File: config.mk
export PLATFORM = ihp-sg13g2
export DESIGN_NAME = mssd_port_collector_flat
export DESIGN_NICKNAME = d
export VERILOG_FILES = /design/src/rtl/mssd_pkg.sv /design/src/rtl/mssd_port_collector_if.sv /design/src/rtl/mssd_frame_stats.sv /design/src/rtl/mssd_port_collector.sv /design/src/flat_wrapper.sv
export SDC_FILE = /design/constraint.sdc
export NUM_CORES = 1
export LEC_CHECK = 0
export ABC_AREA = 1
export BUFFER_PORTS_ARGS = -buffer_cell sg13g2_buf_2
export CAP_MARGIN = 20
export CORE_MARGIN = 24
export CORE_UTILIZATION = 39
export DETAILED_ROUTE_END_ITERATION = 10
export GPL_TIMING_DRIVEN = 0
export PLACE_DENSITY = 0.58
export SLEW_MARGIN = 20
export SYNTH_ARGS = -nofsm -noshare
export SYNTH_HDL_FRONTEND = slang
export SYNTH_SLANG_ARGS = --single-unit
File: constraint.sdc
create_clock -name clk -period 1.4 [get_ports clk]
set_clock_uncertainty 0.15 [all_clocks]
set_input_delay 0.07 -clock clk [delete_from_list [all_inputs] [get_ports clk]]
set_output_delay 0.07 -clock clk [all_outputs]
set_load 0.02 [all_outputs]
File: src/rtl/mssd_pkg.sv
// mssd_pkg: shared definitions for the MSSD receive-side port collector.
//   mssd_state_e  - collector FSM states (IDLE / COLLECT / FLUSH)
//   MSSD_PORTS    - number of destination ports
//   MSSD_PORT_W   - width of a port index
//   port_onehot() - port index to one-hot activity vector
package mssd_pkg;

    localparam int MSSD_PORTS  = 4;
    localparam int MSSD_PORT_W = 2;

    typedef enum logic [1:0] {
        IDLE,
        COLLECT,
        FLUSH
    } mssd_state_e;

    function automatic logic [MSSD_PORTS-1:0] port_onehot(input logic [MSSD_PORT_W-1:0] p);
        port_onehot    = '0;
        port_onehot[p] = 1'b1;
    endfunction

endpackage

File: src/rtl/mssd_port_collector_if.sv
// mssd_port_collector_if: serial payload input and assembled-word output
// bundle of the MSSD port collector.
//   master : controller/consumer side (drives port_sel, SerOut, SerOut_Valid, done)
//   slave  : collector side (drives word_out, word_port, word_bits, word_valid,
//            frame_end, busy, p_en)
interface mssd_port_collector_if #(
    parameter int WORD_W = 8
);
    localparam int BITS_W = $clog2(WORD_W + 1);

    logic [mssd_pkg::MSSD_PORT_W-1:0] port_sel;
    logic                             SerOut;
    logic                             SerOut_Valid;
    logic                             done;

    logic [WORD_W-1:0]                word_out;
    logic [mssd_pkg::MSSD_PORT_W-1:0] word_port;
    logic [BITS_W-1:0]                word_bits;
    logic                             word_valid;
    logic                             frame_end;
    logic                             busy;
    logic [mssd_pkg::MSSD_PORTS-1:0]  p_en;

    modport master (
        output port_sel, SerOut, SerOut_Valid, done,
        input  word_out, word_port, word_bits, word_valid, frame_end, busy, p_en
    );

    modport slave (
        input  port_sel, SerOut, SerOut_Valid, done,
        output word_out, word_port, word_bits, word_valid, frame_end, busy, p_en
    );

endinterface

File: src/rtl/mssd_frame_stats.sv
// mssd_frame_stats: bank of MSSD_PORTS saturating frame counters.
//   clk, rst   - clock, asynchronous active-low reset
//   frame_end  - one-clk frame completion pulse
//   port_q     - port the completed frame belongs to
//   frame_cnt  - per-port counters, port 0 in the LSBs
module mssd_frame_stats
    import mssd_pkg::*;
#(
    parameter int CNT_W = 8
) (
    input  logic                        clk,
    input  logic                        rst,
    input  logic                        frame_end,
    input  logic [MSSD_PORT_W-1:0]      port_q,
    output logic [MSSD_PORTS*CNT_W-1:0] frame_cnt
);

    always_ff @(posedge clk or negedge rst) begin
        if (!rst) begin
            frame_cnt <= '0;
        end else if (frame_end) begin
            for (int unsigned i = 0; i < MSSD_PORTS; i++) begin
                if (port_q == MSSD_PORT_W'(i) && frame_cnt[i*CNT_W +: CNT_W] != '1) begin
                    frame_cnt[i*CNT_W +: CNT_W] <= frame_cnt[i*CNT_W +: CNT_W] + CNT_W'(1);
                end
            end
        end
    end

endmodule

File: src/rtl/mssd_port_collector.sv
// mssd_port_collector: collects the MSSD serial payload into WORD_W-bit words
// tagged with the port latched at frame start; trailing partial words are
// flushed with their bit count. Optional per-port frame counters are built
// when MSSD_FRAME_STATS_EN is defined.
//   clk       - system clock
//   rst       - asynchronous active-low reset
//   clk_en    - sampling strobe shared with the controller
//   bus       - mssd_port_collector_if.slave (serial in, word out, busy, p_en)
//   frame_cnt - per-port frame counters (MSSD_FRAME_STATS_EN only)
module mssd_port_collector
    import mssd_pkg::*;
#(
    parameter int WORD_W = 8,
    parameter int CNT_W  = 8
) (
    input  logic                        clk,
    input  logic                        rst,
    input  logic                        clk_en,
    mssd_port_collector_if.slave        bus
`ifdef MSSD_FRAME_STATS_EN
    ,
    output logic [MSSD_PORTS*CNT_W-1:0] frame_cnt
`endif
);

    localparam int BITS_W = $clog2(WORD_W + 1);

    mssd_state_e            state;
    logic [MSSD_PORT_W-1:0] port_q;
    logic [WORD_W-1:0]      sr;
    logic [WORD_W-1:0]      sr_next;
    logic [BITS_W-1:0]      cnt;
    logic [WORD_W-1:0]      flush_mask;

    assign sr_next = {sr[WORD_W-2:0], bus.SerOut};

    // sr keeps bits of earlier full words above the partial one; only the
    // low cnt bits belong to the flushed word.
    always_comb begin
        flush_mask = '0;
        for (int unsigned i = 0; i < WORD_W; i++) begin
            flush_mask[i] = (i < 32'(cnt));
        end
    end

    always_ff @(posedge clk or negedge rst) begin
        if (!rst) begin
            state          <= IDLE;
            port_q         <= '0;
            sr             <= '0;
            cnt            <= '0;
            bus.word_out   <= '0;
            bus.word_port  <= '0;
            bus.word_bits  <= '0;
            bus.word_valid <= 1'b0;
            bus.frame_end  <= 1'b0;
            bus.busy       <= 1'b0;
            bus.p_en       <= '0;
        end else begin
            bus.word_valid <= 1'b0;
            bus.frame_end  <= 1'b0;
            case (state)
                IDLE: begin
                    if (clk_en) begin
                        if (bus.done) begin
                            // zero-length frame
                            port_q        <= bus.port_sel;
                            bus.p_en      <= port_onehot(bus.port_sel);
                            bus.frame_end <= 1'b1;
                        end else if (bus.SerOut_Valid) begin
                            port_q   <= bus.port_sel;
                            bus.p_en <= port_onehot(bus.port_sel);
                            sr       <= WORD_W'(bus.SerOut);
                            cnt      <= BITS_W'(1);
                            bus.busy <= 1'b1;
                            state    <= COLLECT;
                        end
                    end
                end
                COLLECT: begin
                    if (clk_en) begin
                        if (bus.done) begin
                            if (cnt != '0) begin
                                state <= FLUSH;
                            end else begin
                                bus.frame_end <= 1'b1;
                                bus.busy      <= 1'b0;
                                state         <= IDLE;
                            end
                        end else if (bus.SerOut_Valid) begin
                            sr <= sr_next;
                            if (cnt == BITS_W'(WORD_W - 1)) begin
                                bus.word_out   <= sr_next;
                                bus.word_bits  <= BITS_W'(WORD_W);
                                bus.word_port  <= port_q;
                                bus.word_valid <= 1'b1;
                                cnt            <= '0;
                            end else begin
                                cnt <= cnt + BITS_W'(1);
                            end
                        end
                    end
                end
                FLUSH: begin
                    bus.word_out   <= sr & flush_mask;
                    bus.word_bits  <= cnt;
                    bus.word_port  <= port_q;
                    bus.word_valid <= 1'b1;
                    bus.frame_end  <= 1'b1;
                    bus.busy       <= 1'b0;
                    cnt            <= '0;
                    state          <= IDLE;
                end
                default: state <= IDLE;
            endcase
        end
    end

`ifdef MSSD_FRAME_STATS_EN
    mssd_frame_stats #(
        .CNT_W (CNT_W)
    ) u_stats (
        .clk       (clk),
        .rst       (rst),
        .frame_end (bus.frame_end),
        .port_q    (port_q),
        .frame_cnt (frame_cnt)
    );
`else
`endif

endmodule
File: src/flat_wrapper.sv
// flat-port wrapper written by rule: the top's interface ports become plain ports
module mssd_port_collector_flat import mssd_pkg::*;
#(
    parameter int WORD_W = 8,
    parameter int CNT_W  = 8
)
  (clk, rst, clk_en, bus_port_sel, bus_SerOut, bus_SerOut_Valid, bus_done, bus_word_out, bus_word_port, bus_word_bits, bus_word_valid, bus_frame_end, bus_busy, bus_p_en);
  mssd_port_collector_if #(.WORD_W(WORD_W)) bus_i ();
  input  logic clk;
  input  logic rst;
  input  logic clk_en;
  input wire logic [$bits(bus_i.port_sel)-1:0] bus_port_sel;
  input wire logic [$bits(bus_i.SerOut)-1:0] bus_SerOut;
  input wire logic [$bits(bus_i.SerOut_Valid)-1:0] bus_SerOut_Valid;
  input wire logic [$bits(bus_i.done)-1:0] bus_done;
  output wire logic [$bits(bus_i.word_out)-1:0] bus_word_out;
  output wire logic [$bits(bus_i.word_port)-1:0] bus_word_port;
  output wire logic [$bits(bus_i.word_bits)-1:0] bus_word_bits;
  output wire logic [$bits(bus_i.word_valid)-1:0] bus_word_valid;
  output wire logic [$bits(bus_i.frame_end)-1:0] bus_frame_end;
  output wire logic [$bits(bus_i.busy)-1:0] bus_busy;
  output wire logic [$bits(bus_i.p_en)-1:0] bus_p_en;
  assign bus_i.port_sel = bus_port_sel;
  assign bus_i.SerOut = bus_SerOut;
  assign bus_i.SerOut_Valid = bus_SerOut_Valid;
  assign bus_i.done = bus_done;
  assign bus_word_out = bus_i.word_out;
  assign bus_word_port = bus_i.word_port;
  assign bus_word_bits = bus_i.word_bits;
  assign bus_word_valid = bus_i.word_valid;
  assign bus_frame_end = bus_i.frame_end;
  assign bus_busy = bus_i.busy;
  assign bus_p_en = bus_i.p_en;
  mssd_port_collector #(.WORD_W(WORD_W), .CNT_W(CNT_W)) u_core (.clk(clk), .rst(rst), .clk_en(clk_en), .bus(bus_i));
endmodule
### After elaboration in Yosys (flattened, before gate mapping)

Index checks and enable logic that the tools add are counted.

* flip-flop bits (word level): 37
* input port bits: 8
* output and inout port bits: 21
* word-level logic and storage cells: 109

* add/subtract/negate cells: 1
* magnitude comparators: 10
* equality and inequality tests: 12
* multiplexer cells: 61
* bitwise operators: 1
* reductions and logical operators: 13

Operators with widths (number)
* two-way mux 8 bit: 10
* two-way mux 4 bit: 13
* case mux 8 bit (2 select lines): 2
* two-way mux 2 bit: 12
* AND reduction 7 bit: 3
* < comparator 3 x 4 -> 1 bit (first input constant): 4
* two-way mux 1 bit: 16
* inequality test 2 bit (second input constant): 8
* case mux 4 bit (3 select lines): 1
* AND reduction 5 bit: 2
* AND 8 bit: 1
* < comparator 1 x 4 -> 1 bit (first input constant): 2
* < comparator 2 x 4 -> 1 bit (first input constant): 2
* case mux 2 bit (2 select lines): 2
* case mux 4 bit (2 select lines): 1
* case mux 1 bit (3 select lines): 2
* nonzero test 2 bit: 3
* adder 4 x 1 -> 4 bit (second input constant): 1
* equality test 4 x 3 -> 1 bit (second input constant): 1
* nonzero test 4 bit: 1
* < comparator 2 x 3 -> 1 bit (second input constant): 1
* AND reduction 3 bit: 1
* nonzero test 3 bit: 1
* demux 1 bit (select 2 bit): 1
* other kinds (7): 7

### Longest topological paths before layout

Gate-level depths: netlist (run 1).

* depth after elaboration: 6
* mapped depth: 8
* depth with buffers taken out: 8

### Least setup slack after synthesis (run 1)

Ideal clock, no wire load.

* kind: register -> register
* start point: register u_core.state[1]
* end point: register, netlist name u_core.bus.word_out[3]
* setup time: 0.119 ns
* data arrival time: 0.749 ns
* required time: 1.131 ns
* slack: 0.382 ns
* stages on the path, launching flop included: 9
* buffers on the path: 1
* period minus slack after synthesis: 1.018 ns
* path through: dfrbpq_1 > inv_2 > nand2_2 > inv_2 > nand2_2 > nand3_1 > buf_4 > nand2_1 > nand2_1

* longest elaborated chain between the ends: 3
* elaborated cells on any way between the ends: 9
* classes of those cells: eq/ne: 6; mux: 1; reduce/logical: 2

Ends and longest elaborated chain
* start: declaration: line mssd_port_collector.sv:28 `mssd_state_e state;`
* start signal: assignment: line mssd_port_collector.sv:48 `state <= IDLE;`
* start signal: assignment: line mssd_port_collector.sv:76 `state <= COLLECT;`
* start signal: assignment: line mssd_port_collector.sv:84 `state <= FLUSH;`
* equality test 2 x 1 -> 1 bit or equality test 2 bit (tied branches): line mssd_port_collector.sv:62 `case (state)`
* inequality test 2 x 1 -> 1 bit (no source line), or another cell as far along
* AND reduction 5 bit (no source line)

Several ways; a longest one is shown, not always the timed one.
A chain may end at the register's enable or synchronous reset.

### Final worst setup path (run 1)

* start point: register u_core.cnt[3]
* end point: register, netlist name u_core.bus.frame_end

* longest elaborated chain between the ends: 5

Ends and longest elaborated chain
* start: declaration: line mssd_port_collector.sv:32 `logic [BITS_W-1:0] cnt;`
* start signal: assignment: line mssd_port_collector.sv:99 `cnt <= cnt + BITS_W'(1);`
* nonzero test 4 bit: line mssd_port_collector.sv:83 `if (cnt != '0) begin`
* two-way mux 1 bit: line mssd_port_collector.sv:83
* two-way mux 1 bit: line mssd_port_collector.sv:82 `if (bus.done) begin`
* two-way mux 1 bit: line mssd_port_collector.sv:81 `if (clk_en) begin`
* case mux 1 bit (3 select lines): line mssd_port_collector.sv:62

No other way between the ends.

==> results by group, run 1 <==
Outcome
  – Outcome: finished clean

Setup path
  – Worst R2R Start: u_core.cnt[3]
  – Worst setup path category: reg2reg
  – Critical Path AT: 1.26 ns
  – R2R setup slack: 0.1 ns
  – Crit. End Element: flop
  – Startpoint types: flop
  – Reg2reg end: u_core.bus.frame_end
  – Worst endpoint required time: about 1.4 ns
  – Worst setup path start: u_core.cnt[3]
  – R2R depth: 6
  – CP max FO: 5

Power and ir drop
  – Power per Cell Area: 930 mW/mm²
  – Pleak: roughly 0.26 µW
  – Maximum vdd drop: about 0.011 V

Cells and area
  – P&R area growth vs syn: 20.0%
  – Share of layout cells above drive strength 1: 0.209
  – NumNets Final: 275
  – Ant. Diodes: 0
  – Post-route cell area: 0.00377 mm²
  – Fillers: 488

Logic synthesis
  – Register area share after synthesis: 0.577
  – Top post-synthesis cells by count: nand2_1, dfrbpq_1, o21ai_1, inv_1, nand3_1
  – Avg Inst Size Synth: 15.1 µm²
  – Ranking of synthesized cells by area: dfrbpq_1, nand2_1, o21ai_1, nand3_1, inv_1
  – Cells after Synth: 208
  – Most numerous cell in the Yosys netlist: nand2_1
  – Netlist cell types: 17
  – Dominant synthesized flop cell: dfrbpq_1
  – Netlist Area Pre-Place: 0.00314 mm²
  – Yosys top cell area share: 0.577
  – Post-Syn Nets: 216
  – YS warnings: 1
  – Post-synth top area cell: dfrbpq_1
  – Synth Register Bits: 37

Drt
  – DRC viols: 0
  – WL Metal2: about 3.1 mm
  – Detailed Route Iter0 Violations: 60
  – Routed wl Metal3: about 2.5 mm
  – First-pass iteration count of the detailed router: 4
  – Routed wire length per instance: 21.2 µm
  – Max layer used: Metal4
  – Routed via count: 1454
  – Vias/cell: 5.43
  – WL final: 5.68 mm
  – Metal4 wire length: 60 µm
  – Final ANT Viol Nets: 0

CTS
  – Clk buf depth: 2
  – TritonCTS buffer count: 9
  – Clock transition at path regs: 0.04 ns
  – Worst-Skew Late Latency: 0.23 ns
  – CTS tree: built
  – Root Buffer: buf_4
  – Clock sinks: 37
  – Number of H-tree levels: 3

Min path
  – WHS Endpoint: u_core.state[1]
  – WHS Path Cells: 5
  – Hold wc startpoint: bus_SerOut_Valid
  – Min-Delay Path Class: in2reg

STA
  – Rel. slew slack: 0.880
  – Max-fanout violation count: 0
  – Sum Neg Setup Slack: 0 ns
  – Slew @ Worst Pin: around 0.30 ns
  – Setup violators final: 0
  – Fin crit period: 1.30 ns
  – Highest Clock Rate: 766 MHz
  – RSZ-0062 raised after global routing: false
  – Setup WS post-layout: 0.0952 ns
  – Period utilization: 0.932
  – Final hold violation count: 0
  – Worst Hold Slack: between 0.015 and 0.02 ns
  – Slew Viols, Final: 0

Flow run
  – Max-cap violations: 0

Placed design
  – RePlAce Congestion: 0.491
  – Cell Area, Placed: 0.00346 mm²
  – DP HPWL: 4.34 mm
  – Post-place setup slack: 0.0352 ns
  – PortBufs: 28

Die
  – Well Taps: 0
  – Die area: 0.0190 mm²
  – Boundary Pins: 29
  – Die Span Y: 138 µm
  – Starting Density: 0.405
  – Core Region: 0.00776 mm²
  – Site row count: 23
  – Die width: ~140 µm

GRT
  – Grt total ovfl: 0
  – Pin count of the biggest net entering global routing: 9
  – First-pass GRT wire length: 9.04 mm
  – Total Routing Usage GR: 0.0435
  – Vias in the first global route: 1499
  – Initial antenna violation count: 0
## final cells by class
cell class	count	area, µm²	share of cell area
flip-flops and latches	37	1810	0.481
plain buffers	3	30.8	0.00818
inverters	23	138	0.0366
repair buffers	48	474	0.126
clock inverters	3	16.3	0.00433
multi-input cells	145	1170	0.310
clock buffers	9	131	0.0347
## worst max-delay path, stage by stage, from the launching register on
cell and delay [ns]:
dfrbpq_1 0.21, nor2_2 0.13, nand2_1 0.13, nand2_1 0.08, nand3_1 0.07, dlygate4sd3_1 0.39, nand2_1 0.03
## cell families after synthesis
kind of cell / after synthesis / synth area share
AND/OR/NAND/NOR: 119 / 0.291
multiplexers: 1 / 0.00578
flip-flops: 37 / 0.577
buffers and inverters: 26 / 0.0537
AO/OA/AOI/OAI: 25 / 0.0728
## flip-flops by register name, indices dropped and copies added, names as in the netlist
| signal | flops |
|---|---|
| u_core.bus.frame_end | 1 |
| u_core.sr | 8 |
| u_core.bus.word_valid | 1 |
| u_core.bus.busy | 1 |
| u_core.bus.p_en | 4 |
| u_core.bus.word_port | 2 |
| u_core.state | 2 |
| u_core.cnt | 4 |
| u_core.bus.word_bits | 4 |
| u_core.bus.word_out | 8 |
| u_core.port_q | 2 |
## power breakdown
group | internal (µW) | switching (µW)
sequential | 1940 | 151
clock | 242 | 249
combinational | 370 | 550
## stage by stage
stage	instances	power, µW	utilization
2_1_floorplan	208	2650	-
3_3_place_gp	236	3000	0.437
3_5_place_dp	245	3020	0.446
4_1_cts	264	3530	0.479
5_1_grt	268	3720	0.486
6_report	268	3510	0.486
## worst max-delay path by stage
stage,endpoint,slack [ns],cells after the start
2_1_floorplan,u_core.bus.word_out[3],0.38,8
3_3_place_gp,u_core.bus.word_out[5],0.16,6
3_5_place_dp,u_core.bus.word_out[6],0.04,7
4_1_cts,u_core.bus.word_bits[1],0.007,10
5_1_grt,u_core.bus.word_out[1],0.02,11
6_report,u_core.bus.frame_end,0.1,6
## routing by layer
layer,up-vias,track usage
Metal5,-,0
Metal4,0,0
Metal3,10,0.0661
Metal2,648,0.114
Metal1,796,-
## placed cells by master, fill, tap and decap left out
cell type | synthesis | layout
nand2_1 | 88 | 88
dfrbpq_1 | 37 | 37
buf_2 | 1 | 31
inv_1 | 16 | 19
o21ai_1 | 17 | 17
nand3_1 | 12 | 12
buf_1 | 1 | 11
buf_4 | 1 | 11
nor2_1 | 11 | 9
inv_2 | 7 | 7
a21oi_1 | 7 | 7
dlygate4sd3_1 | 0 | 7
nand2_2 | 4 | 4
nor2_2 | 1 | 3
nor2b_1 | 2 | 2
a22oi_1 | 1 | 1
nand3b_1 | 1 | 1
mux2_1 | 1 | 1
## repair_timing
item | in CTS | in global routing
setup buffers | 0 | 4
resized for setup | 0 | 4
endpoints found under the setup margin | 0 | 13
endpoints found under the hold margin | 11 | 0
hold buffers | 7 | 0
(Power assumes the default switching activity.)
==> inputs of run 2 (changes only) <==
Settings changed: CELL_PAD_IN_SITES_DETAIL_PLACEMENT from default to 0, CELL_PAD_IN_SITES_GLOBAL_PLACEMENT from default to 2, CORE_UTILIZATION 39 to 36, PLACE_DENSITY 0.58 to 0.79.
==> run 2 against run 1 <==
  * Total power down 0.57%
  * Clock power decreased by 1%
  * Die area increased by 5.4%
  * Routed wire length up 3.3%
  * Sequential share of layout area grew 0.49 points
  * Register-to-register slack better by 0.06 ns
  * Cell count shrank 1.1%
==> results by group, run 2 (synthesis gave the netlist of run 1 again) <==
CTS
  – Number of H-tree levels: 3
  – CTS tree: built
  – Worst-Skew Late Latency: 0.22 ns
  – Clock transition at path regs: 0.04 ns
  – Clock sinks: 37
  – TritonCTS buffer count: 9
  – Root Buffer: buf_4
  – Clk buf depth: 2

STA
  – Setup violators final: 0
  – Final hold violation count: 0
  – RSZ-0062 raised after global routing: false
  – Max-fanout violation count: 0
  – Worst Hold Slack: 0.0171 ns
  – Fin crit period: approximately 1.3 ns
  – Sum Neg Setup Slack: 0 ns
  – Period utilization: 0.935
  – Highest Clock Rate: 764 MHz
  – Rel. slew slack: 0.866
  – Slew @ Worst Pin: ~0.34 ns
  – Slew Viols, Final: 0

Setup path
  – Worst endpoint required time: 1.36 ns
  – CP max FO: 6
  – CP cell instances: dlygate4sd3_1, buf_2, inv_2, nor2_2, nand3_1, inv_2, nand2_1, nand2_1
  – Slowest stage delay, CP: 0.35 ns
  – Worst setup path category: in2reg
  – Startpoint types: input pin
  – CP top delay family: buffers and inverters
  – Worst path bufs/invs: 4
  – Reg2reg end: u_core.bus.busy
  – R2R setup slack: ~0.16 ns
  – Worst R2R Start: u_core.state[1]
  – Crit. End Element: flop
  – Critical Path AT: 1.26 ns
  – R2R depth: 5
  – Crit-path slowest cell: dlygate4sd3_1

Drt
  – Routed wire length per instance: 22.1 µm
  – DRC viols: 0
  – Vias/cell: 5.35
  – Detailed Route Iter0 Violations: between 60 and 70
  – Metal4 wire length: 13 µm
  – Routed via count: 1418
  – Routed wl Metal3: approximately 2.8 mm
  – Final ANT Viol Nets: 0
  – First-pass iteration count of the detailed router: 4
  – WL final: 5.86 mm
  – WL Metal2: approximately 3.0 mm

Cells and area
  – Most frequent cells in the layout: nand2_1, dfrbpq_1, buf_2
  – NumNets Final: 272
  – Share of layout cells above drive strength 1: 0.204
  – Most common cell after layout, fill and taps aside: nand2_1
  – P&R area growth vs syn: 18.8%
  – Ant. Diodes: 0
  – Largest registers: u_core.bus.word_out x8, u_core.sr x8
  – Finished Core Util: 0.442
  – Post-route insts no fill: around 270
  – Fillers: 548

Die
  – Boundary Pins: 29
  – Core Region: 0.00845 mm²
  – Die area: 0.0200 mm²
  – Die Span Y: 141 µm
  – Well Taps: 0
  – Starting Density: 0.372
  – Site row count: 24
  – Die width: 141 µm

Placed design
  – DP HPWL: 4.56 mm
  – Cell count after placement: 245
  – RePlAce Congestion: ~0.48
  – PortBufs: 28

GRT
  – Grt total ovfl: 0
  – Metal2 Use GR: 0.102
  – Most crowded layer after global routing: Metal2
  – First-pass GRT wire length: 9.53 mm
  – Routing usage on Metal3: 0.0764
  – GRT Metal4 Usage: 0
  – Initial antenna violation count: 0
  – Total Routing Usage GR: 0.0439
  – Pin count of the biggest net entering global routing: 9
  – Vias in the first global route: 1597

Power and ir drop
  – Power per Cell Area: 934 mW/mm²
  – Total power: approximately 3500 µW
  – Maximum vdd drop: 0.00971 V
  – Pleak: 0.307 µW

Min path
  – Hold wc startpoint: bus_SerOut_Valid
  – Min-Delay Path Class: in2reg
  – WHS Path Cells: 5
  – WHS Endpoint: u_core.state[1]

Flow run
  – Max-cap violations: 0

Outcome
  – Outcome: finished clean
-- run 2: cell count changes in the layout (fill, tap and decap cells not counted), sizes merged --
cell and change:
buf -2, dlygate4sd3 -1
-- run 2: worst max path at each step --
| stage | start | to | slack (ns) | depth (start not counted) |
|---|---|---|---|---|
| 3_5_place_dp | u_core.cnt[1] | u_core.bus.word_out[4] | -0.01 | 7 |
| 3_3_place_gp | u_core.cnt[1] | u_core.bus.word_out[4] | 0.12 | 6 |
| 6_report | clk_en | u_core.bus.busy | 0.09 | 8 |
| 5_1_grt | bus_done | u_core.bus.word_out[3] | 0.006 | 11 |
| 2_1_floorplan | u_core.state[1] | u_core.bus.word_out[3] | 0.38 | 8 |
| 4_1_cts | bus_done | u_core.bus.word_port[1] | 0.07 | 11 |
-- run 2: stage by stage --
| step | area, µm² | setup slack [ns] |
|---|---|---|
| after CTS | 3730 | 0.0730 |
| after floorplan | 3140 | 0.382 |
| after global placement | 3390 | 0.124 |
| final | 3730 | 0.0913 |
| after detailed placement | 3460 | -0.0129 |
| after global routing | 3730 | 0.00573 |
-- run 2: worst min-delay path, delay by kind of cell --
kind | cells | cell delay (ns)
buffers and inverters | 1 | 0.07
and+or+nand+nor | 3 | 0.13
AOI/OAI and AO/OA | 1 | 0.08
-- run 2: repair_timing --
item / 4_1_cts / 5_1_grt
pin swaps: 1 / 0
hold endpoints to repair: 11 / 0
setup buffers: 2 / 0
gates resized for setup: 0 / 2
setup endpoints to repair: 8 / 9
hold buffers: 6 / 0
-- run 2: area by class of cell --
cell class | count | area (µm²) | area share
repair buffers | 45 | 443 | 0.119
inverters | 23 | 138 | 0.0370
multi-input cells | 145 | 1160 | 0.311
plain buffers | 3 | 30.8 | 0.00827
clock inverters | 3 | 16.3 | 0.00438
flip-flops and latches | 37 | 1810 | 0.486
clock buffers | 9 | 131 | 0.0350
-- run 2: where the power goes --
| group | switching, µW | internal [µW] |
|---|---|---|
| clock | 244 | 242 |
| sequential | 147 | 1940 |
| combinational | 550 | 359 |
-- run 2: routing by layer --
metal,vias to the layer above,share of wire
Metal3,6,0.49
Metal1,798,-
Metal2,614,0.51
Metal5,-,0
Metal4,0,0.0022
==> inputs of run 3 (changes only) <==
Settings changed: GPL_TIMING_DRIVEN 0 to 1.
==> run 3 against run 2 <==
  * Sequential cell count unchanged
  * Clock power increased by 0.8%
  * Via count increased by 1.3%
  * Combinational power grew 2%
  * Worst setup slack better by 0.018 ns
  * Global-route usage fell by 0.12 points
  * Cell count increased by 0.75%
  * Clock-buffer cell count did not move
  * First-iteration DRC count is 1.5% higher
  * Register-to-register slack got worse by 0.02 ns
  * Die area unchanged
  * Sequential power is essentially flat
  * Critical path type unchanged
  * Critical endpoint is now u_core.bus.word_out[4]
==> results by group, run 3 (synthesis gave the netlist of run 1 again) <==
Setup path
  – Worst endpoint required time: roughly 1.4 ns
  – Worst setup path category: in2reg
  – CP max FO: 8
  – Startpoint types: input pin
  – R2R setup slack: roughly 0.14 ns
  – R2R depth: 10
  – Crit. End Element: flop
  – Critical Path AT: 1.25 ns

STA
  – Slew @ Worst Pin: ~0.29 ns
  – Final hold violation count: 0
  – Highest Clock Rate: approximately 780 MHz
  – Slew Viols, Final: 0
  – Worst Hold Slack: approximately 0.14 ns
  – RSZ-0062 raised after global routing: false
  – Rel. slew slack: 0.884
  – Period utilization: 0.922
  – Setup WS post-layout: roughly 0.11 ns
  – Sum Neg Setup Slack: 0 ns
  – Max-fanout violation count: 0
  – Setup violators final: 0
  – Fin crit period: 1.29 ns

CTS
  – Clk buf depth: 2
  – Postcts setup bufs: 0
  – Clock sinks: 37
  – Root Buffer: buf_4
  – TritonCTS buffer count: 9
  – Clock transition at path regs: approximately 0.040 ns
  – CTS tree: built
  – Number of H-tree levels: 3
  – Worst-Skew Late Latency: 0.23 ns

Drt
  – Metal4 wire length: 90 µm
  – WL Metal2: 2.89 mm
  – Vias/cell: 5.38
  – Final ANT Viol Nets: 0
  – DRC viols: 0
  – Detailed Route Iter0 Violations: between 60 and 70
  – Routed wire length per instance: around 22 µm
  – Routed via count: between 1000 and 1500
  – WL final: 5.81 mm
  – Routed wl Metal3: 2.83 mm
  – First-pass iteration count of the detailed router: 4

Power and ir drop
  – Maximum vdd drop: roughly 0.0077 V
  – Internal power: 2540 µW
  – Switching Fraction: 0.272
  – NetSw: 950 µW
  – Combinational share of power: 0.264
  – Sequential share of power: 0.595
  – Power per Cell Area: 936 mW/mm²
  – Total power: 3500 µW
  – Pleak: 0.306 µW
  – Clock power frac: 0.140

Die
  – Starting Density: 0.372
  – Die area: 0.0200 mm²
  – Well Taps: 0
  – Die width: around 140 µm
  – Boundary Pins: 29
  – Die Span Y: between 100 and 150 µm
  – Site row count: 24
  – Core Region: 0.00845 mm²

GRT
  – Routing usage on Metal3: 0.0720
  – First-pass GRT wire length: 9.19 mm
  – Most crowded layer after global routing: Metal2
  – Initial antenna violation count: 0
  – Pin count of the biggest net entering global routing: 9
  – Grt total ovfl: 0
  – Metal2 Use GR: 0.102
  – GRT Metal4 Usage: 0
  – Total Routing Usage GR: 0.0428
  – Vias in the first global route: 1528

Placed design
  – PortBufs: 28
  – DP HPWL: ~4.6 mm
  – Post-place setup slack: 0.140 ns
  – RePlAce Congestion: between 0.4 and 0.5

Cells and area
  – Largest registers: u_core.bus.word_out x8, u_core.sr x8
  – Most common cell after layout, fill and taps aside: nand2_1
  – Share of layout cells above drive strength 1: 0.187
  – NumNets Final: 274
  – Most frequent cells in the layout: nand2_1, dfrbpq_1, buf_2
  – P&R area growth vs syn: 18.9%
  – Ant. Diodes: 0

Flow run
  – Max-cap violations: 0

Min path
  – Min-Delay Path Class: reg2reg
  – WHS Path Cells: 2

Outcome
  – Outcome: finished clean
==> run 3: area by class of cell <==
type | instances | area, µm²
repair buffers | 50 | 479
fillers | 540 | 4710
clock buffers | 9 | 131
inverters | 23 | 138
flip-flops and latches | 37 | 1810
multi-input cells | 145 | 1160
clock inverters | 3 | 16.3
==> run 3: worst paths after layout <==
kind                                               from                 endpoint
worst min-delay path            u_core.bus.word_bits[1]  u_core.bus.word_bits[1]
min in group asynchronous                           rst   u_core.bus.word_out[7]
max in group asynchronous                           rst            u_core.cnt[2]
worst max register to register          u_core.state[0]   u_core.bus.word_out[6]
worst min register to register  u_core.bus.word_bits[1]  u_core.bus.word_bits[1]
worst max-delay path                           bus_done   u_core.bus.word_out[4]
==> run 3: critical path: stages <==
cell	delay, ns
dlygate4sd3_1	0.36
buf_2	0.10
inv_1	0.07
nand3_1	0.09
nand2_1	0.07
nand3_1	0.23
buf_2	0.18
nand2_1	0.04
nand2_1	0.05
==> run 3: stage by stage <==
stage                util  instances  area (µm²)
floorplan               -        208        3140
global placement    0.411        248        3470
detailed placement  0.411        248        3470
CTS                 0.442        267        3740
global route        0.442        267        3740
finish              0.442        267        3740
==> run 3: timing repair <==
| item | 4_1_cts | 5_1_grt |
|---|---|---|
| hold buffers | 7 | 0 |
| gates resized for setup | 0 | 0 |
| hold endpoints to repair | 12 | 0 |
==> run 3: power groups by stage <==
stage	clock network, µW	logic (µW)	registers (µW)
detailed placement	0	941	2110
global route	552	1040	2120
finish	490	924	2080
floorplan	0	425	2230
global placement	0	943	2110
CTS	505	954	2090
==> run 3: layer usage <==
layer   part of all wire  up-vias
Metal4             0.015        0
Metal2              0.50      625
Metal5                 0        -
Metal1                 -      800
Metal3              0.49       12
